$ cat src/rtl/dl266_pkg.sv
// Shared defaults, position FSM states and bundle types
// for the dl266 sprite fetch stage.
package dl266_pkg;

    localparam int SPR_W_DEF  = 32;
    localparam int SPR_H_DEF  = 32;
    localparam int ROM_AW_DEF = 10;

    localparam logic [5:0] TRANSP_IDX_DEF = 6'd0;

    typedef enum logic {
        IDLE    = 1'b0,
        PENDING = 1'b1
    } pos_state_e;

    typedef struct packed {
        logic [9:0] x;
        logic [9:0] y;
    } pos_t;

endpackage

$ cat src/rtl/dl266_pos_shadow.sv
// Sprite position shadow: CPU writes land in a shadow copy
// and reach the active position only at frame start.
module dl266_pos_shadow
    import dl266_pkg::*;
(
    input  logic clk,
    input  logic rst_n,
    input  logic frame_start,
    input  logic pos_wr,
    input  pos_t pos_in,
    output pos_t act
);

    pos_state_e state, state_n;
    pos_t       shadow, shadow_n;
    pos_t       act_n;

    always_ff @(posedge clk or negedge rst_n) begin
        if (!rst_n) begin
            state  <= IDLE;
            shadow <= '0;
            act    <= '0;
        end else begin
            state  <= state_n;
            shadow <= shadow_n;
            act    <= act_n;
        end
    end

    always_comb begin
        state_n  = state;
        shadow_n = shadow;
        act_n    = act;
        unique case (state)
            IDLE: begin
                // a write in the blanking pulse itself takes effect now
                if (pos_wr && frame_start) begin
                    act_n = pos_in;
                end else if (pos_wr) begin
                    shadow_n = pos_in;
                    state_n  = PENDING;
                end
            end
            PENDING: begin
                if (pos_wr && frame_start) begin
                    act_n   = pos_in;
                    state_n = IDLE;
                end else if (pos_wr) begin
                    shadow_n = pos_in;
                end else if (frame_start) begin
                    act_n   = shadow;
                    state_n = IDLE;
                end
            end
            default: state_n = IDLE;
        endcase
    end

endmodule

$ cat src/rtl/dl266_sprite_fetch.sv
// Sprite fetch stage: hit test, ROM address generation and
// transparency masking with a fixed three-cycle latency.
module dl266_sprite_fetch
    import dl266_pkg::*;
#(
    parameter int         SPR_W      = SPR_W_DEF,
    parameter int         SPR_H      = SPR_H_DEF,
    parameter int         ROM_AW     = ROM_AW_DEF,
    parameter logic [5:0] TRANSP_IDX = TRANSP_IDX_DEF
) (
    input  logic              Clk,
    input  logic              Reset_n,
    input  logic [9:0]        draw_x,
    input  logic [9:0]        draw_y,
    input  logic              de,
    input  logic              frame_start,
    input  logic [9:0]        pos_x_in,
    input  logic [9:0]        pos_y_in,
    input  logic              pos_wr,
    input  logic              flip_h,
    output logic [ROM_AW-1:0] rom_addr,
    input  logic [5:0]        rom_q,
    output logic [5:0]        index,
    output logic              pix_valid,
    output logic              de_out
);

    localparam logic [10:0] W11 = 11'(SPR_W);
    localparam logic [10:0] H11 = 11'(SPR_H);

    pos_t act;
    pos_t pos_in;

    assign pos_in = '{x: pos_x_in, y: pos_y_in};

    dl266_pos_shadow u_pos (
        .clk        (Clk),
        .rst_n      (Reset_n),
        .frame_start(frame_start),
        .pos_wr     (pos_wr),
        .pos_in     (pos_in),
        .act        (act)
    );

    // 11-bit compare so a sprite near column 1023 cannot wrap to 0
    logic [10:0] dx, dy, ax, ay;
    logic        in_x, in_y, hit;

    assign dx   = {1'b0, draw_x};
    assign dy   = {1'b0, draw_y};
    assign ax   = {1'b0, act.x};
    assign ay   = {1'b0, act.y};
    assign in_x = (dx >= ax) && (dx < ax + W11);
    assign in_y = (dy >= ay) && (dy < ay + H11);
    assign hit  = de && in_x && in_y;

    logic [9:0]        ox, oy, oxf;
    logic [ROM_AW-1:0] addr_n;

    assign ox     = draw_x - act.x;
    assign oy     = draw_y - act.y;
    assign oxf    = flip_h ? (10'(SPR_W - 1) - ox) : ox;
    assign addr_n = ROM_AW'(oy) * ROM_AW'(SPR_W) + ROM_AW'(oxf);

    logic hit_d1, hit_d2;
    logic de_d1, de_d2;
    logic opaque;

    assign opaque = hit_d2 && (rom_q != TRANSP_IDX);

    always_ff @(posedge Clk or negedge Reset_n) begin
        if (!Reset_n) begin
            rom_addr  <= '0;
            hit_d1    <= 1'b0;
            hit_d2    <= 1'b0;
            de_d1     <= 1'b0;
            de_d2     <= 1'b0;
            index     <= '0;
            pix_valid <= 1'b0;
            de_out    <= 1'b0;
        end else begin
            if (hit) begin
                rom_addr <= addr_n;
            end
            hit_d1    <= hit;
            hit_d2    <= hit_d1;
            de_d1     <= de;
            de_d2     <= de_d1;
            de_out    <= de_d2;
            pix_valid <= opaque;
            index     <= opaque ? rom_q : 6'd0;
        end
    end

endmodule

$ cat config.mk
export PLATFORM = asap7
export DESIGN_NAME = dl266_sprite_fetch
export DESIGN_NICKNAME = d
export VERILOG_FILES = /design/src/rtl/dl266_pkg.sv /design/src/rtl/dl266_pos_shadow.sv /design/src/rtl/dl266_sprite_fetch.sv
export SDC_FILE = /design/constraint.sdc
export NUM_CORES = 1
export LEC_CHECK = 0
export BUFFER_PORTS_ARGS = -buffer_cell BUFx2_ASAP7_75t_R
export CORE_ASPECT_RATIO = 1.4
export CORE_MARGIN = 2
export CORE_UTILIZATION = 30
export CORNER = TC
export CTS_BUF_LIST = BUFx8_ASAP7_75t_R BUFx16f_ASAP7_75t_R
export DETAILED_ROUTE_END_ITERATION = 16
export GPL_TIMING_DRIVEN = 0
export PLACE_DENSITY = 0.51
export SLEW_MARGIN = 20
export SYNTH_ARGS = -nofsm -noshare
export SYNTH_HDL_FRONTEND = slang
export SYNTH_SLANG_ARGS = --single-unit
$ cat constraint.sdc
# times in ps, capacitances in fF
create_clock -name Clk -period 680 [get_ports Clk]
set_clock_uncertainty 10 [all_clocks]
set_input_delay 34 -clock Clk [delete_from_list [all_inputs] [get_ports Clk]]
set_output_delay 34 -clock Clk [all_outputs]
set_load 1 [all_outputs]
* Word level (Yosys, flattened, before mapping)
Index checks and enable logic that the tools add are counted.
** Cells by class
- Multiplexer cells :: 15
- Reductions and logical operators :: 9
- Eq/ne operators :: 3
- Magnitude comparators :: 4
- Add/subtract/negate cells :: 6
- Bitwise logic cells :: 2
** Operators with widths (number)
- 2-to-1 mux 20 bit :: 6
- case mux 20 bit (2 select lines) :: 1
- adder 10 x 6 -> 11 bit, second input constant :: 2
- < comparator 10 x 11 -> 1 bit :: 2
- >= comparator 10 bit :: 2
- adder 10 bit :: 1
- 2-to-1 mux 10 bit :: 1
- subtractor 10 bit :: 1
- subtractor 5 x 10 -> 10 bit, first input constant :: 1
- logical AND 1 bit :: 6
- 2-to-1 mux 6 bit :: 1
- inequality test 3 bit, second input constant :: 2
- nonzero test 6 bit :: 1
- 2-to-1 mux 1 bit :: 5
- subtractor 5 bit :: 1
- AND reduction 3 bit :: 1
- inequality test 2 x 1 -> 1 bit, second input constant :: 1
- NOT 1 bit :: 2
- case mux 1 bit (2 select lines) :: 1
- AND reduction 2 bit :: 1
** Storage, ports and cells
- Output and inout port bits :: 18
- Flip-flop bits (word level) :: 63
- Word-level logic and storage cells :: 52
- Input port bits :: 52

* Longest topological paths before layout
Gate-level depths: netlist of the first run.
- Depth after elaboration :: 5
- Depth in mapped cells :: 17
- Mapped depth without buffers :: 14

* Hierarchy
A second synthesis of the first run with hierarchy kept.
** Second synthesis, totals
- Cell total of the unflattened synthesis :: 502
- Area total of the unflattened synthesis :: 66.937 µm²
** Modules (own cells, without submodules)
- dl266_sprite_fetch :: area an instance 38.899 µm², times used 1, seq. area each 8.340 µm², cells an instance 319
- dl266_pos_shadow :: area an instance 28.037 µm², times used 1, seq. area each 15.542 µm², cells an instance 183

* Worst setup path after synthesis of the first run
OpenSTA, ideal clock, no wires.
- Kind :: register -> register
- From :: register, netlist name u_pos.act[0]
- To :: register rom_addr[0]
- Required time :: 651.2 ps
- Arrival time :: 460.8 ps
- Cell stages (with the launch flop) :: 17
- Path buffers :: 3
- Slack :: 190.4 ps
- Setup time :: 18.8 ps
- Clock period less this slack :: 489.6 ps
- Path through :: DFFASRHQNx1 > OR2x2 > BUFx6f > MAJx2 > MAJx2 > FAx1 > INVx1 > MAJx2 > MAJx2 > MAJx2 > MAJx2 > AO21x1 > AOI22x1 > OR5x1 > BUFx6f > BUFx12f > OA21x2
** Between the ends
- Cells in the longest elaborated chain, start to end :: 4
- Elaborated cells between the ends (all ways) :: 5
- Classes of those cells :: add/sub (1); order compare (2); reduce/logical (2)
** RTL lines
- adder 10 x 6 -> 11 bit :: RTL line dl266_sprite_fetch.sv:54 : assign in_y = (dy >= ay) && (dy < ay + H11);
- < comparator 10 x 11 -> 1 bit :: RTL line dl266_sprite_fetch.sv:54
- logical AND 1 bit * :: RTL line dl266_sprite_fetch.sv:54
- logical AND 1 bit * :: RTL line dl266_sprite_fetch.sv:55 : assign hit = de && in_x && in_y;
- end signal: assignment :: RTL line dl266_sprite_fetch.sv:83 : rom_addr <= addr_n;
- end: declaration :: RTL line dl266_sprite_fetch.sv:21 : output logic [ROM_AW-1:0] rom_addr,
Every way passes the cells marked *; elsewhere a longest branch is shown, timed or not.
A chain may end at the register's enable or synchronous reset.

* Final worst setup path of the first run
- From :: register, netlist name u_pos.act[0]
- To :: register rom_addr[0]
** Between the ends
- Cells in the longest elaborated chain, start to end :: 4
- Elaborated cells between the ends (all ways) :: 5
- Classes of those cells :: add/sub (1); order compare (2); reduce/logical (2)
** RTL lines (RTL line)
- adder 10 x 6 -> 11 bit :: dl266_sprite_fetch.sv:54
- < comparator 10 x 11 -> 1 bit :: dl266_sprite_fetch.sv:54
- logical AND 1 bit * :: dl266_sprite_fetch.sv:54
- logical AND 1 bit * :: dl266_sprite_fetch.sv:55
Marked as above.

==> results of run 1 <==
## routing by layer
| layer | routed length [µm] | GRT usage [%] |
|---|---|---|
| M2 | 463 | 8.86 |
| M3 | 675 | 10.4 |
| M4 | 63 | 1.31 |
| M5 | 68 | 2.10 |
| M6 | 0 | 0 |
| M7 | 0 | 0 |
## repair_timing
item	CTS	global route
hold endpoints to repair	27	0
resized for setup	0	0
hold buffers	28	0
## synthesized netlist by cell type
cell type	number
INVx1_ASAP7_75t_R	53
AO32x1_ASAP7_75t_R	1
BUFx12f_ASAP7_75t_R	1
NOR3x1_ASAP7_75t_R	2
NAND2x1_ASAP7_75t_R	13
AO22x1_ASAP7_75t_R	21
OR2x2_ASAP7_75t_R	8
XNOR2x1_ASAP7_75t_R	3
BUFx6f_ASAP7_75t_R	2
AND4x1_ASAP7_75t_R	1
OR5x1_ASAP7_75t_R	7
NAND3x1_ASAP7_75t_R	2
BUFx3_ASAP7_75t_R	2
XOR2x2_ASAP7_75t_R	10
TIEHIx1_ASAP7_75t_R	1
AOI22x1_ASAP7_75t_R	19
OA211x2_ASAP7_75t_R	8
AND3x1_ASAP7_75t_R	4
AOI21x1_ASAP7_75t_R	6
AO21x1_ASAP7_75t_R	28
FAx1_ASAP7_75t_R	5
OA21x2_ASAP7_75t_R	18
NOR2x1_ASAP7_75t_R	23
BUFx2_ASAP7_75t_R	19
MAJx2_ASAP7_75t_R	15
AND2x2_ASAP7_75t_R	24
OR3x1_ASAP7_75t_R	12
OA22x2_ASAP7_75t_R	5
AOI211x1_ASAP7_75t_R	3
OA222x2_ASAP7_75t_R	1
AND4x2_ASAP7_75t_R	1
OR4x1_ASAP7_75t_R	6
OAI21x1_ASAP7_75t_R	2
DFFASRHQNx1_ASAP7_75t_R	63
XNOR2x2_ASAP7_75t_R	28
## flip-flops by register name, indices dropped and copies added, names as in the netlist
| signal | cells |
|---|---|
| hit_d1 | 1 |
| u_pos.act | 20 |
| u_pos.shadow | 20 |
| rom_addr | 10 |
| pix_valid | 1 |
| u_pos.state | 1 |
| de_out | 1 |
| index | 6 |
| de_d2 | 1 |
| de_d1 | 1 |
| hit_d2 | 1 |
## critical path, stage by stage, from the launching register on
cell and delay, ps:
DFFASRHQNx1_ASAP7_75t_R 74, OR2x2_ASAP7_75t_R 34, BUFx6f_ASAP7_75t_R 18, MAJx2_ASAP7_75t_R 27
MAJx2_ASAP7_75t_R 32, FAx1_ASAP7_75t_R 32, INVx1_ASAP7_75t_R 19, MAJx2_ASAP7_75t_R 32
MAJx2_ASAP7_75t_R 28, MAJx2_ASAP7_75t_R 28, MAJx2_ASAP7_75t_R 27, AO21x1_ASAP7_75t_R 24
AOI22x1_ASAP7_75t_R 18, OR5x1_ASAP7_75t_R 25, BUFx6f_ASAP7_75t_R 23, BUFx12f_ASAP7_75t_R 21
OA21x2_ASAP7_75t_R 21
## area by class of cell
cell class	instances	area, µm²	area share [%]
Buffer	24	2.11	2.78
Clock buffer	9	1.57	2.07
Clock inverter	7	0.598	0.785
Inverter	53	2.32	3.04
Multi-Input combinational cell	276	32.5	42.6
Sequential cell	63	23.9	31.4
Tap cell	122	3.56	4.67
Tie cell	63	2.76	3.62
Timing Repair Buffer	94	6.87	9.02
## where the power goes
group | leakage [µW] | internal (µW) | switching [µW]
clock network | 0.00284 | 49.9 | 47.2
logic | 0.0361 | 106 | 80.6
registers | 0.0111 | 116 | 15.6
## metrics by stage
stage,instances,hold WS (ps),total power (µW),worst slack [ps]
after floorplan,479,2.84,286,190
after global placement,667,32.3,318,171
after detailed placement,667,32.7,320,167
after CTS,711,2.70,420,163
after global routing,711,3.67,433,151
final,711,-2.98,415,165
## placed cells by master (no fill, tap or decap), drive strengths merged
cell type,count
AOI211,3
XOR2,10
AOI22,19
OAI21,2
OR3,12
AO32,1
AND4,2
NOR2,23
OA21,18
MAJ,15
INV,60
BUF,127
FA,5
XNOR2,31
AND3,4
AO21,28
OR4,6
TIEHI,63
AOI21,6
OA222,1
OR5,7
DFFASRHQN,63
OA22,5
AO22,21
NAND2,13
OR2,8
NOR3,2
AND2,24
OA211,8
NAND3,2
## cells by family (layout without fill, tap and decap cells)
logic type | after synthesis | after routing | synth area share, %
compound gates | 112 | 112 | 21.7
xor+xnor | 41 | 41 | 10.9
fa+ha+maj | 20 | 20 | 4.91
buf+inv | 77 | 187 | 7.29
flops | 63 | 63 | 39.3
other cells | 1 | 63 | 0.0719
simple gates | 103 | 103 | 15.8
## path summary, 6_finish.rpt
kind	start	end	depth (start not counted)
worst max register to register	u_pos.act[0]$_DFFE_PN0P_	rom_addr[0]$_DFFE_PN0P_	16
max in group asynchronous	Reset_n	u_pos.act[14]$_DFFE_PN0P_	1
worst min register to register	hit_d1$_DFF_PN0_	hit_d2$_DFF_PN0_	1
min in group Clk	pos_wr	u_pos.state$_DFF_PN0_	3
worst max-delay path	u_pos.act[0]$_DFFE_PN0P_	rom_addr[0]$_DFFE_PN0P_	16
worst min-delay path	Reset_n	de_out$_DFF_PN0_	1
==> reports/results.ini, run 1 <==
[synth]
ys_top_cells_by_area = DFFASRHQNx1_ASAP7_75t_R (39%), XNOR2x2_ASAP7_75t_R (7.4%), AOI22x1_ASAP7_75t_R (4.6%)
synth.largest_area_cell = DFFASRHQNx1_ASAP7_75t_R
ys_seq_elements = 63
synthesis.area_per_instance_um2 = 0.146
netlist-cell-type-count = 35
syn_inst = 417
synth_top_area_share_pct = 39.3
seq_area_frac_synth_pct = 39.3
combined_area_of_all_synthesized_cells_um2 = 60.8
ys.warnings.count = 1

[route]
avgRoutedWirePerCell_um = 1.79
drt_iter0_markers = 99
wl_mm = 1.27
route.vias.total = 4163
drt.antenna.violating_nets = 0
detail_route.vias_per_cell = 5.86
drc_violation_count_after_routing = 0
drtPass1Iterations = 2

[clock_network]
clock_sink_count = 63
cts_tree = built
htree_levels = 3
numCtsBuffers = 9
clock_latency_ps = 54
worst_setup_hold_path_clk_slew_ps = 16
post-cts-setup-buffer-count = 0
clk_root_buffer_cell = BUFx8_ASAP7_75t_R
cts-root-to-sink-buffers = 2

[finish]
syn2layout_area_growth_pct = 25.2
postLayoutCoreUtil_pct = 38.7
final_net_count = 641
antennaDiodeCount = 0
final_design_area_no_fill_um2 = 76.1
layout.filler_cells = 1007
drive_gt1_share_pct = 42.6

[sta]
final_report_hold_violation_count = 1
worst_pin_slew_ps = 204
report.final.setup_viol = 0
finalMaxSlewViolations = 0
fin_tns_setup_ps = 0
rsz0062_at_grt = no
max_freq_mhz = 1940
timing.hold.ws_ps = -2.98
timing.final.crit_share_pct = 75.8
relSlewSlack_pct = 36.3
post-route-min-period_ps = 515

[place]
hpwlAfterDp_mm = 1.03
port_buffers = 66
place_congestion = 0.530
dp_area_um2 = 71.9

[setup_path]
cp_max_fo = 10
cp_data_required_time_ps = 706
criticalPathCategory = reg2reg
timing.critical_path.from_type = flip-flop
worst_setup_path_end_kind = flip-flop
regToRegSetupSlack_ps = 165
worstPathArrival_ps = 541

[floorplanning]
die_height_um = 20.8
die_width_um = 16.0
fp.coreArea_um2 = 197
start_util_pct = 30.9
io_pins = 70
die-area_um2 = 334
std_cell_rows = 61

[status]
violated_checks = hold timing
status = finished with violations

[global_route]
pin_count_of_the_biggest_net_entering_global_routing = 64
global_route_wire_length_before_repair_mm = 2.06
first_global_vias = 4170
groute.usage.overall_pct = 4.69
overflow = 0

[job]
maxCapViolations = 0

[power]
pwr_density_cell_nw_per_um2 = 5450
maximum_vdd_drop_mv = 1.68
leakagePower_uw = 0.0500

[min_path]
hold_class = in2async

Power figures use the tool's default switching activity.
==> run 2: changes to the inputs <==
--- a/config.mk
+++ b/config.mk
@@ -13,7 +13,7 @@
 export CTS_BUF_LIST = BUFx8_ASAP7_75t_R BUFx16f_ASAP7_75t_R
 export DETAILED_ROUTE_END_ITERATION = 16
 export GPL_TIMING_DRIVEN = 0
-export PLACE_DENSITY = 0.51
+export PLACE_DENSITY = 0.53
 export SLEW_MARGIN = 20
 export SYNTH_ARGS = -nofsm -noshare
 export SYNTH_HDL_FRONTEND = slang
==> constraint.sdc (replaced) <==
# times in ps, capacitances in fF
create_clock -name Clk -period 430 [get_ports Clk]
set_clock_uncertainty 10 [all_clocks]
set_input_delay 21.5 -clock Clk [delete_from_list [all_inputs] [get_ports Clk]]
set_output_delay 21.5 -clock Clk [all_outputs]
set_load 1 [all_outputs]
==> run 2 against run 1 <==
Against the previous run:
- the flow finishes with violations (setup timing)
- clock power up 59%
- die area unchanged
- global-route usage up 0.057 points
- core utilization up 2.0 points
- total power up 62%
- routed wire length up 0.63%
- design area up 5.1%
- combinational power up 67%
- sequential share of layout area down 1.5 points
- final cell count up 6.5%
- critical path type unchanged
- critical endpoint is now rom_addr[8]$_DFFE_PN0P_
==> reports/results.ini, run 2 (synthesis gave the netlist of run 1 again) <==
[status]
status = finished with violations  ; unchanged
violated_checks = setup timing  ; was hold timing

[route]
m3WireLength_um = 647  ; was 675 µm
detail_route.vias_per_cell = 5.71  ; was 5.86
drc_violation_count_after_routing = 0  ; unchanged
route.m4.wl_um = 68  ; was 63 µm
route.vias.total = 4323  ; was 4163
drtPass1Iterations = 3  ; was 2
wl_mm = 1.28  ; was 1.27 mm
routedLengthm2_um = 482  ; was 463 µm
drt_iter0_markers = 88  ; was 99
avgRoutedWirePerCell_um = 1.69  ; was 1.79 µm
highest-signal-layer = M5  ; unchanged
drt.antenna.violating_nets = 0  ; unchanged

[setup_path]
r2r-end = rom_addr[8]$_DFFE_PN0P_  ; was rom_addr[0]$_DFFE_PN0P_
regToRegSetupSlack_ps = -48  ; was 165 ps
path_cells = BUFx3 > OA22x2 > OA211x2 > OR5x1 > XOR2x2 > AND2x2 > XNOR2x2 > FAx1 > FAx1 > XNOR2x2 > XNOR2x2 > OA21x2  ; was OR2x2 > BUFx6f > MAJx2 > MAJx2 > FAx1 > INVx1 > MAJx2 > MAJx2 > MAJx2 > MAJx2 > AO21x1 > AOI22x1 > OR5x1 > BUFx6f > BUFx12f > OA21x2
timing.critical_path.buf_inv = 1  ; was 4
cp_max_fo = 6  ; was 10
crit_family = XOR/XNOR gates  ; was adder cells
timing.critical_path.from_type = flip-flop  ; unchanged
timing.rr.start = u_pos.act[12]$_DFFE_PN0P_  ; was u_pos.act[0]$_DFFE_PN0P_
critPathMaxStageDelay_ps = 59  ; was 74 ps
criticalPathCategory = reg2reg  ; unchanged
worst_setup_path_end_kind = flip-flop  ; unchanged
timing.critical_path.slowest_stage_cell = OR5x1_ASAP7_75t_R  ; was DFFASRHQNx1_ASAP7_75t_R
worstPathArrival_ps = 514  ; was 541 ps
timing.critical_path.from = u_pos.act[12]$_DFFE_PN0P_  ; was u_pos.act[0]$_DFFE_PN0P_
cp_common_cell = XNOR2x2_ASAP7_75t_R  ; was MAJx2_ASAP7_75t_R
cp_data_required_time_ps = 466  ; was 706 ps
reg2regPathDepth = 12  ; was 16

[clock_network]
cts-root-to-sink-buffers = 2  ; unchanged
numCtsBuffers = 9  ; unchanged
clock_sink_count = 63  ; unchanged
clock_latency_ps = 53  ; was 54 ps
clk_root_buffer_cell = BUFx8_ASAP7_75t_R  ; unchanged
htree_levels = 3  ; unchanged
worst_setup_hold_path_clk_slew_ps = 15  ; was 16 ps
cts_tree = built  ; unchanged

[floorplanning]
start_util_pct = 30.9  ; unchanged
fp.coreArea_um2 = 197  ; unchanged
die_height_um = 20.8  ; unchanged
io_pins = 70  ; unchanged
die-area_um2 = 334  ; unchanged
die_width_um = 16.0  ; unchanged
std_cell_rows = 61  ; unchanged

[global_route]
first_global_vias = 4302  ; was 4170
groute.usage.overall_pct = 4.74  ; was 4.69%
global_route_wire_length_before_repair_mm = 2.10  ; was 2.06 mm
overflow = 0  ; unchanged
pin_count_of_the_biggest_net_entering_global_routing = 64  ; unchanged

[power]
leakagePower_uw = 0.0547  ; was 0.0500 µW
switching_power_uw = 218  ; was 143 µW
report.power.total_uw = 672  ; was 415 µW
switching_share_pct = 32.5  ; was 34.6%
clock_power_share_pct = 22.9  ; was 23.4%
pwr_density_cell_nw_per_um2 = 8400  ; was 5450 nW/µm²
pwr-share-comb_pct = 46.6  ; was 45.0%
power.internal_uw = 453  ; was 272 µW
sequentialPowerShare_pct = 30.6  ; was 31.7%
maximum_vdd_drop_mv = 2.20  ; was 1.68 mV

[sta]
worst_pin_slew_ps = 202  ; was 204 ps
relSlewSlack_pct = 36.8  ; was 36.3%
report.final.setup_viol = 10  ; was 0
timing.hold.ws_ps = 0.0846  ; was -2.98 ps
max_freq_mhz = 2090  ; was 1940 MHz
fin_ws_ps = -48.0  ; was 165 ps
post-route-min-period_ps = 478  ; was 515 ps
finalMaxSlewViolations = 0  ; unchanged
final_report_hold_violation_count = 0  ; was 1
rsz0062_at_grt = yes  ; was no
timing.final.crit_share_pct = 111  ; was 75.8%

[place]
hpwlAfterDp_mm = 1.01  ; was 1.03 mm
port_buffers = 66  ; unchanged
place_congestion = 0.512  ; was 0.530
place_inst = 667  ; unchanged

[min_path]
hold_class = in2async  ; unchanged

[finish]
biggestRegsByFlops = u_pos.act (20), u_pos.shadow (20), rom_addr (10)  ; unchanged
layout.filler_cells = 1011  ; was 1007
syn2layout_area_growth_pct = 31.5  ; was 25.2%
postLayoutCoreUtil_pct = 40.7  ; was 38.7%
antennaDiodeCount = 0  ; unchanged
instances_no_fill = 757  ; was 711
most-common-layout-cells = BUFx2_ASAP7_75t_R (141), DFFASRHQNx1_ASAP7_75t_R (63), TIEHIx1_ASAP7_75t_R (63)  ; was BUFx2_ASAP7_75t_R (112), DFFASRHQNx1_ASAP7_75t_R (63), TIEHIx1_ASAP7_75t_R (63)
final_net_count = 688  ; was 641
drive_gt1_share_pct = 46.8  ; was 42.6%
layout.cells.most_common = BUFx2_ASAP7_75t_R  ; unchanged

[job]
maxCapViolations = 0  ; unchanged

-- run 2: worst max path at each step --
| stage | cells past startpoint | to | slack [ps] |
|---|---|---|---|
| 6_report | 12 | rom_addr[8]$_DFFE_PN0P_ | -48 |
| 5_1_grt | 15 | rom_addr[7]$_DFFE_PN0P_ | -60 |
| 4_1_cts | 15 | rom_addr[7]$_DFFE_PN0P_ | -54 |
| 2_1_floorplan | 16 | rom_addr[0]$_DFFE_PN0P_ | -60 |
| 3_3_place_gp | 16 | rom_addr[0]$_DFFE_PN0P_ | -81 |
| 3_5_place_dp | 16 | rom_addr[0]$_DFFE_PN0P_ | -85 |
-- run 2: per-layer routing --
metal | global-route usage [%] | vias to the layer above
M1 | - | 1772
M2 | 9.51 | 2347
M3 | 10.0 | 154
M4 | 1.22 | 50
M5 | 2.36 | 0
M6 | 0 | 0
M7 | 0 | -
-- run 2: per-stage QoR --
step	cell area [µm²]	TNS, ps	worst slack [ps]
finish	80.0	-428	-48.0
global route	80.0	-580	-60.2
CTS	79.6	-492	-54.1
detailed placement	71.9	-827	-84.7
global placement	71.9	-787	-80.8
floorplan	63.5	-563	-59.6
-- run 2: power by group through the flow --
stage               combinational (µW)  sequential [µW]  clock (µW)
detailed placement                 292              212           0
global route                       330              208         163
finish                             313              205         154
global placement                   291              211           0
CTS                                314              206         157
floorplan                          244              208           0
-- run 2: area by class of cell --
type	count	area [µm²]	share of cell area [%]
buffer	23	1.97	2.46
clock buffer	11	1.92	2.41
clock inverter	4	0.262	0.328
inverter	53	2.32	2.90
multi-input combinational	276	32.5	40.6
sequential	63	23.9	29.9
tap	122	3.56	4.45
tie	63	2.76	3.45
timing repair buffer	142	10.8	13.6
-- run 2: repair_timing --
item	in CTS	in global routing
pin swaps	17	4
hold endpoints to repair	80	0
gates cloned	1	0
resized for setup	2	2
endpoints found under the setup margin	11	11
hold buffers	57	0
setup buffers	15	3
==> run 3: changes to the inputs <==
--- a/config.mk
+++ b/config.mk
@@ -5,7 +5,9 @@
 export SDC_FILE = /design/constraint.sdc
 export NUM_CORES = 1
 export LEC_CHECK = 0
+export ABC_AREA = 1
 export BUFFER_PORTS_ARGS = -buffer_cell BUFx2_ASAP7_75t_R
+export CAP_MARGIN = 10
 export CORE_ASPECT_RATIO = 1.4
 export CORE_MARGIN = 2
 export CORE_UTILIZATION = 30
==> run 3 against run 2 <==
Against the previous run:
- setup slack improved by 54 ps
- critical path type unchanged
- die area rose by 2.1%
- total power rose by 6.5%
- largest power group unchanged
- global-route usage barely moved
- sequential power rose by 6%
- largest cell class unchanged
- non-clock buffer count rose by 1
- the run ends with hold timing unresolved
==> reports/results.ini, run 3 <==
[sta]
timing.final.crit_share_pct = 98.5  ; was 111%
timing.hold.ws_ps = -3.99  ; was 0.0846 ps
post-route-min-period_ps = 424  ; was 478 ps
max_freq_mhz = 2360  ; was 2090 MHz
final_report_hold_violation_count = 5  ; was 0
fin_tns_setup_ps = 0  ; was -428 ps
rsz0062_at_grt = yes  ; unchanged
report.final.setup_viol = 0  ; was 10
relSlewSlack_pct = 31.0  ; was 36.8%
finalMaxSlewViolations = 0  ; unchanged
worst_pin_slew_ps = 221  ; was 202 ps

[min_path]
hold_class = in2async  ; unchanged

[setup_path]
critPathMaxStageDelay_ps = 64  ; was 59 ps
worst_setup_path_end_kind = flip-flop  ; unchanged
timing.critical_path.from = u_pos.act[10]$_DFFE_PN0P_  ; was u_pos.act[12]$_DFFE_PN0P_
cp_max_fo = 3  ; was 6
worstPathArrival_ps = 448  ; was 514 ps
criticalPathCategory = reg2reg  ; unchanged
cp_data_required_time_ps = 454  ; was 466 ps
timing.critical_path.from_type = flip-flop  ; unchanged
cp_common_cell = AOI21x1_ASAP7_75t_R  ; was XNOR2x2_ASAP7_75t_R
timing.critical_path.slowest_stage_cell = DFFASRHQNx1_ASAP7_75t_R  ; was OR5x1_ASAP7_75t_R
regToRegSetupSlack_ps = 6  ; was -48 ps
timing.rr.start = u_pos.act[10]$_DFFE_PN0P_  ; was u_pos.act[12]$_DFFE_PN0P_
crit_family = XOR/XNOR gates  ; unchanged
path_cells = NOR2x1 > INVx1 > FAx1 > INVx1 > NAND2x1 > AOI21x1 > AOI21x1 > XOR2x2 > XNOR2x2 > FAx1 > BUFx3 > OAI21x1 > AOI21x1 > XOR2x1 > AOI21x1  ; was BUFx3 > OA22x2 > OA211x2 > OR5x1 > XOR2x2 > AND2x2 > XNOR2x2 > FAx1 > FAx1 > XNOR2x2 > XNOR2x2 > OA21x2
timing.critical_path.buf_inv = 3  ; was 1

[synth]
netlist-cell-type-count = 38  ; was 35
seq_area_frac_synth_pct = 38.3  ; was 39.3%
synth_top_area_share_pct = 38.3  ; was 39.3%
combined_area_of_all_synthesized_cells_um2 = 62.4  ; was 60.8 µm²
synth_ff_type = DFFASRHQNx1_ASAP7_75t_R  ; unchanged
ys_seq_elements = 63  ; unchanged
post-synth-top-count-cell = INVx1_ASAP7_75t_R  ; was DFFASRHQNx1_ASAP7_75t_R
ys.warnings.count = 1  ; unchanged
syn_inst = 464  ; was 417
ys_top_cells_by_area = DFFASRHQNx1_ASAP7_75t_R (38%), NOR2x1_ASAP7_75t_R (8.4%), NAND2x1_ASAP7_75t_R (6.9%)  ; was DFFASRHQNx1_ASAP7_75t_R (39%), XNOR2x2_ASAP7_75t_R (7.4%), AOI22x1_ASAP7_75t_R (4.6%)
postSynth.asyncResetShare_pct = 100  ; unchanged
synth.largest_area_cell = DFFASRHQNx1_ASAP7_75t_R  ; unchanged
synth_top_cells_by_count = INVx1_ASAP7_75t_R (74), DFFASRHQNx1_ASAP7_75t_R (63), NOR2x1_ASAP7_75t_R (60), NAND2x1_ASAP7_75t_R (49), OA21x2_ASAP7_75t_R (30)  ; was DFFASRHQNx1_ASAP7_75t_R (63), INVx1_ASAP7_75t_R (53), AO21x1_ASAP7_75t_R (28), XNOR2x2_ASAP7_75t_R (28), AND2x2_ASAP7_75t_R (24)
synthesis.area_per_instance_um2 = 0.135  ; was 0.146 µm²

[finish]
syn2layout_area_growth_pct = 31.9  ; was 31.5%
instances_no_fill = 815  ; was 757
most-common-layout-cells = BUFx2_ASAP7_75t_R (147), INVx1_ASAP7_75t_R (75), DFFASRHQNx1_ASAP7_75t_R (63), TIEHIx1_ASAP7_75t_R (63), NOR2x1_ASAP7_75t_R (56)  ; was BUFx2_ASAP7_75t_R (141), DFFASRHQNx1_ASAP7_75t_R (63), TIEHIx1_ASAP7_75t_R (63)
layout.filler_cells = 1068  ; was 1011
antennaDiodeCount = 0  ; unchanged
postLayoutCoreUtil_pct = 40.7  ; about the same
final_net_count = 743  ; was 688
biggestRegsByFlops = u_pos.act (20), u_pos.shadow (20), rom_addr (10)  ; unchanged
layout.cells.most_common = BUFx2_ASAP7_75t_R  ; unchanged
drive_gt1_share_pct = 39.8  ; was 46.8%

[route]
drt.antenna.violating_nets = 0  ; unchanged
drt_iter0_markers = 38  ; was 88
avgRoutedWirePerCell_um = 1.57  ; was 1.69 µm
drtPass1Iterations = 4  ; was 3
route.vias.total = 4498  ; was 4323
wl_mm = 1.28  ; about the same
detail_route.vias_per_cell = 5.52  ; was 5.71
drc_violation_count_after_routing = 0  ; unchanged

[floorplanning]
die_height_um = 21.1  ; was 20.8 µm
std_cell_rows = 62  ; was 61
io_pins = 70  ; unchanged
die_width_um = 16.2  ; was 16.0 µm
start_util_pct = 30.8  ; was 30.9%
fp.coreArea_um2 = 202  ; was 197 µm²
die-area_um2 = 341  ; was 334 µm²

[global_route]
globalRoutem3Util_pct = 10.2  ; was 10.0%
overflow = 0  ; unchanged
global_route_wire_length_before_repair_mm = 2.11  ; was 2.10 mm
first_global_vias = 4435  ; was 4302
groute.usage.overall_pct = 4.75  ; was 4.74%
pin_count_of_the_biggest_net_entering_global_routing = 64  ; unchanged
top_usage_layer = M3  ; unchanged
grt_use_m2_pct = 8.97  ; was 9.51%
global_route.usage.m4_pct = 1.25  ; was 1.22%

[clock_network]
htree_levels = 3  ; unchanged
clock_sink_count = 63  ; unchanged
clock_latency_ps = 54  ; was 53 ps
cts_tree = built  ; unchanged
worst_setup_hold_path_clk_slew_ps = 16  ; was 15 ps
numCtsBuffers = 9  ; unchanged
clk_root_buffer_cell = BUFx8_ASAP7_75t_R  ; unchanged
cts-root-to-sink-buffers = 2  ; unchanged

[status]
status = finished with violations  ; unchanged
violated_checks = hold timing  ; was setup timing

[power]
maximum_vdd_drop_mv = 2.23  ; was 2.20 mV
pwr_density_cell_nw_per_um2 = 8690  ; was 8400 nW/µm²
leakagePower_uw = 0.0537  ; was 0.0547 µW

[place]
hpwlAfterDp_mm = 1.04  ; was 1.01 mm
port_buffers = 68  ; was 66
place_inst = 718  ; was 667
place_congestion = 0.527  ; was 0.512

[job]
maxCapViolations = 0  ; unchanged

-- run 3: changes by cell type after synthesis, sizes merged, moves of 9 or more --
cell	before	now
AND2	24	10
AO21	28	37
AO22	21	6
AOI22	19	1
INV	53	77
MAJ	15	1
NAND2	13	51
NOR2	23	62
OA21	18	30
OAI21	2	21
OAI22	0	16
OR3	12	3
XNOR2	31	7
XOR2	10	27
-- run 3: path summary, 6_finish.rpt --
path / end / cells past startpoint
min in group Clk: u_pos.state$_DFF_PN0_ / 4
min reg2reg: hit_d2$_DFF_PN0_ / 1
min: rom_addr[2]$_DFFE_PN0P_ / 2
max in group asynchronous: u_pos.shadow[2]$_DFFE_PN0P_ / 2
max reg2reg: rom_addr[9]$_DFFE_PN0P_ / 15
max: rom_addr[9]$_DFFE_PN0P_ / 15
-- run 3: per-layer routing --
layer  wire length, µm  part of all wire (%)
M5                  92                   7.2
M4                  62                   4.9
M2                 455                    36
M3                 667                    52
M6                   0                     0
M7                   0                     0
-- run 3: cell type report --
type | instances | area, µm² | share of cell area [%]
tap | 124 | 3.62 | 4.39
inverter | 77 | 3.44 | 4.18
clock inverter | 6 | 0.437 | 0.531
tie | 63 | 2.76 | 3.35
sequential | 63 | 23.9 | 29.0
timing repair buffer | 149 | 11.2 | 13.5
multi-input combinational | 306 | 33.8 | 41.0
buffer | 17 | 1.52 | 1.84
clock buffer | 10 | 1.75 | 2.13
-- run 3: through the flow --
step,total power [µW],setup slack [ps],area (µm²)
after global placement,537,-26.4,73.7
after floorplan,484,-0.991,65.1
after global routing,748,-8.49,82.3
after detailed placement,541,-27.7,73.7
after CTS,708,1.50,81.1
final,715,6.47,82.3
-- run 3: where the power goes --
group,internal (µW),total (µW),switching [µW]
Clock,83.8,155,71.1
Combinational,179,344,164
Sequential,188,217,28.8
-- run 3: kinds of logic after synthesis --
family                   count (synthesis)  share of synthesized area (%)
AO/OA/AOI/OAI                          129                           23.1
other                                    1                         0.0701
buffers and inverters                   94                           7.94
flip-flops                              63                           38.3
XOR/XNOR                                34                           8.78
AND/OR/NAND/NOR                        137                           20.0
adder cells (fa/ha/maj)                  6                           1.84
-- run 3: worst reg2reg max path: cells and delay by family, from the launching register on --
kind            cells  stage delay [ps]
xor+xnor            3               96
compound gates      5               82
flops               1               64
buf+inv             3               63
fa+ha+maj           2               49
simple gates        2               40
-- run 3: repair_timing --
| action | CTS | global route |
|---|---|---|
| hold endpoints to repair | 85 | 2 |
| setup buffers | 4 | 11 |
| pin swaps | 2 | 9 |
| setup endpoints to repair | 10 | 10 |
| hold buffers | 65 | 1 |
| resized for setup | 0 | 4 |
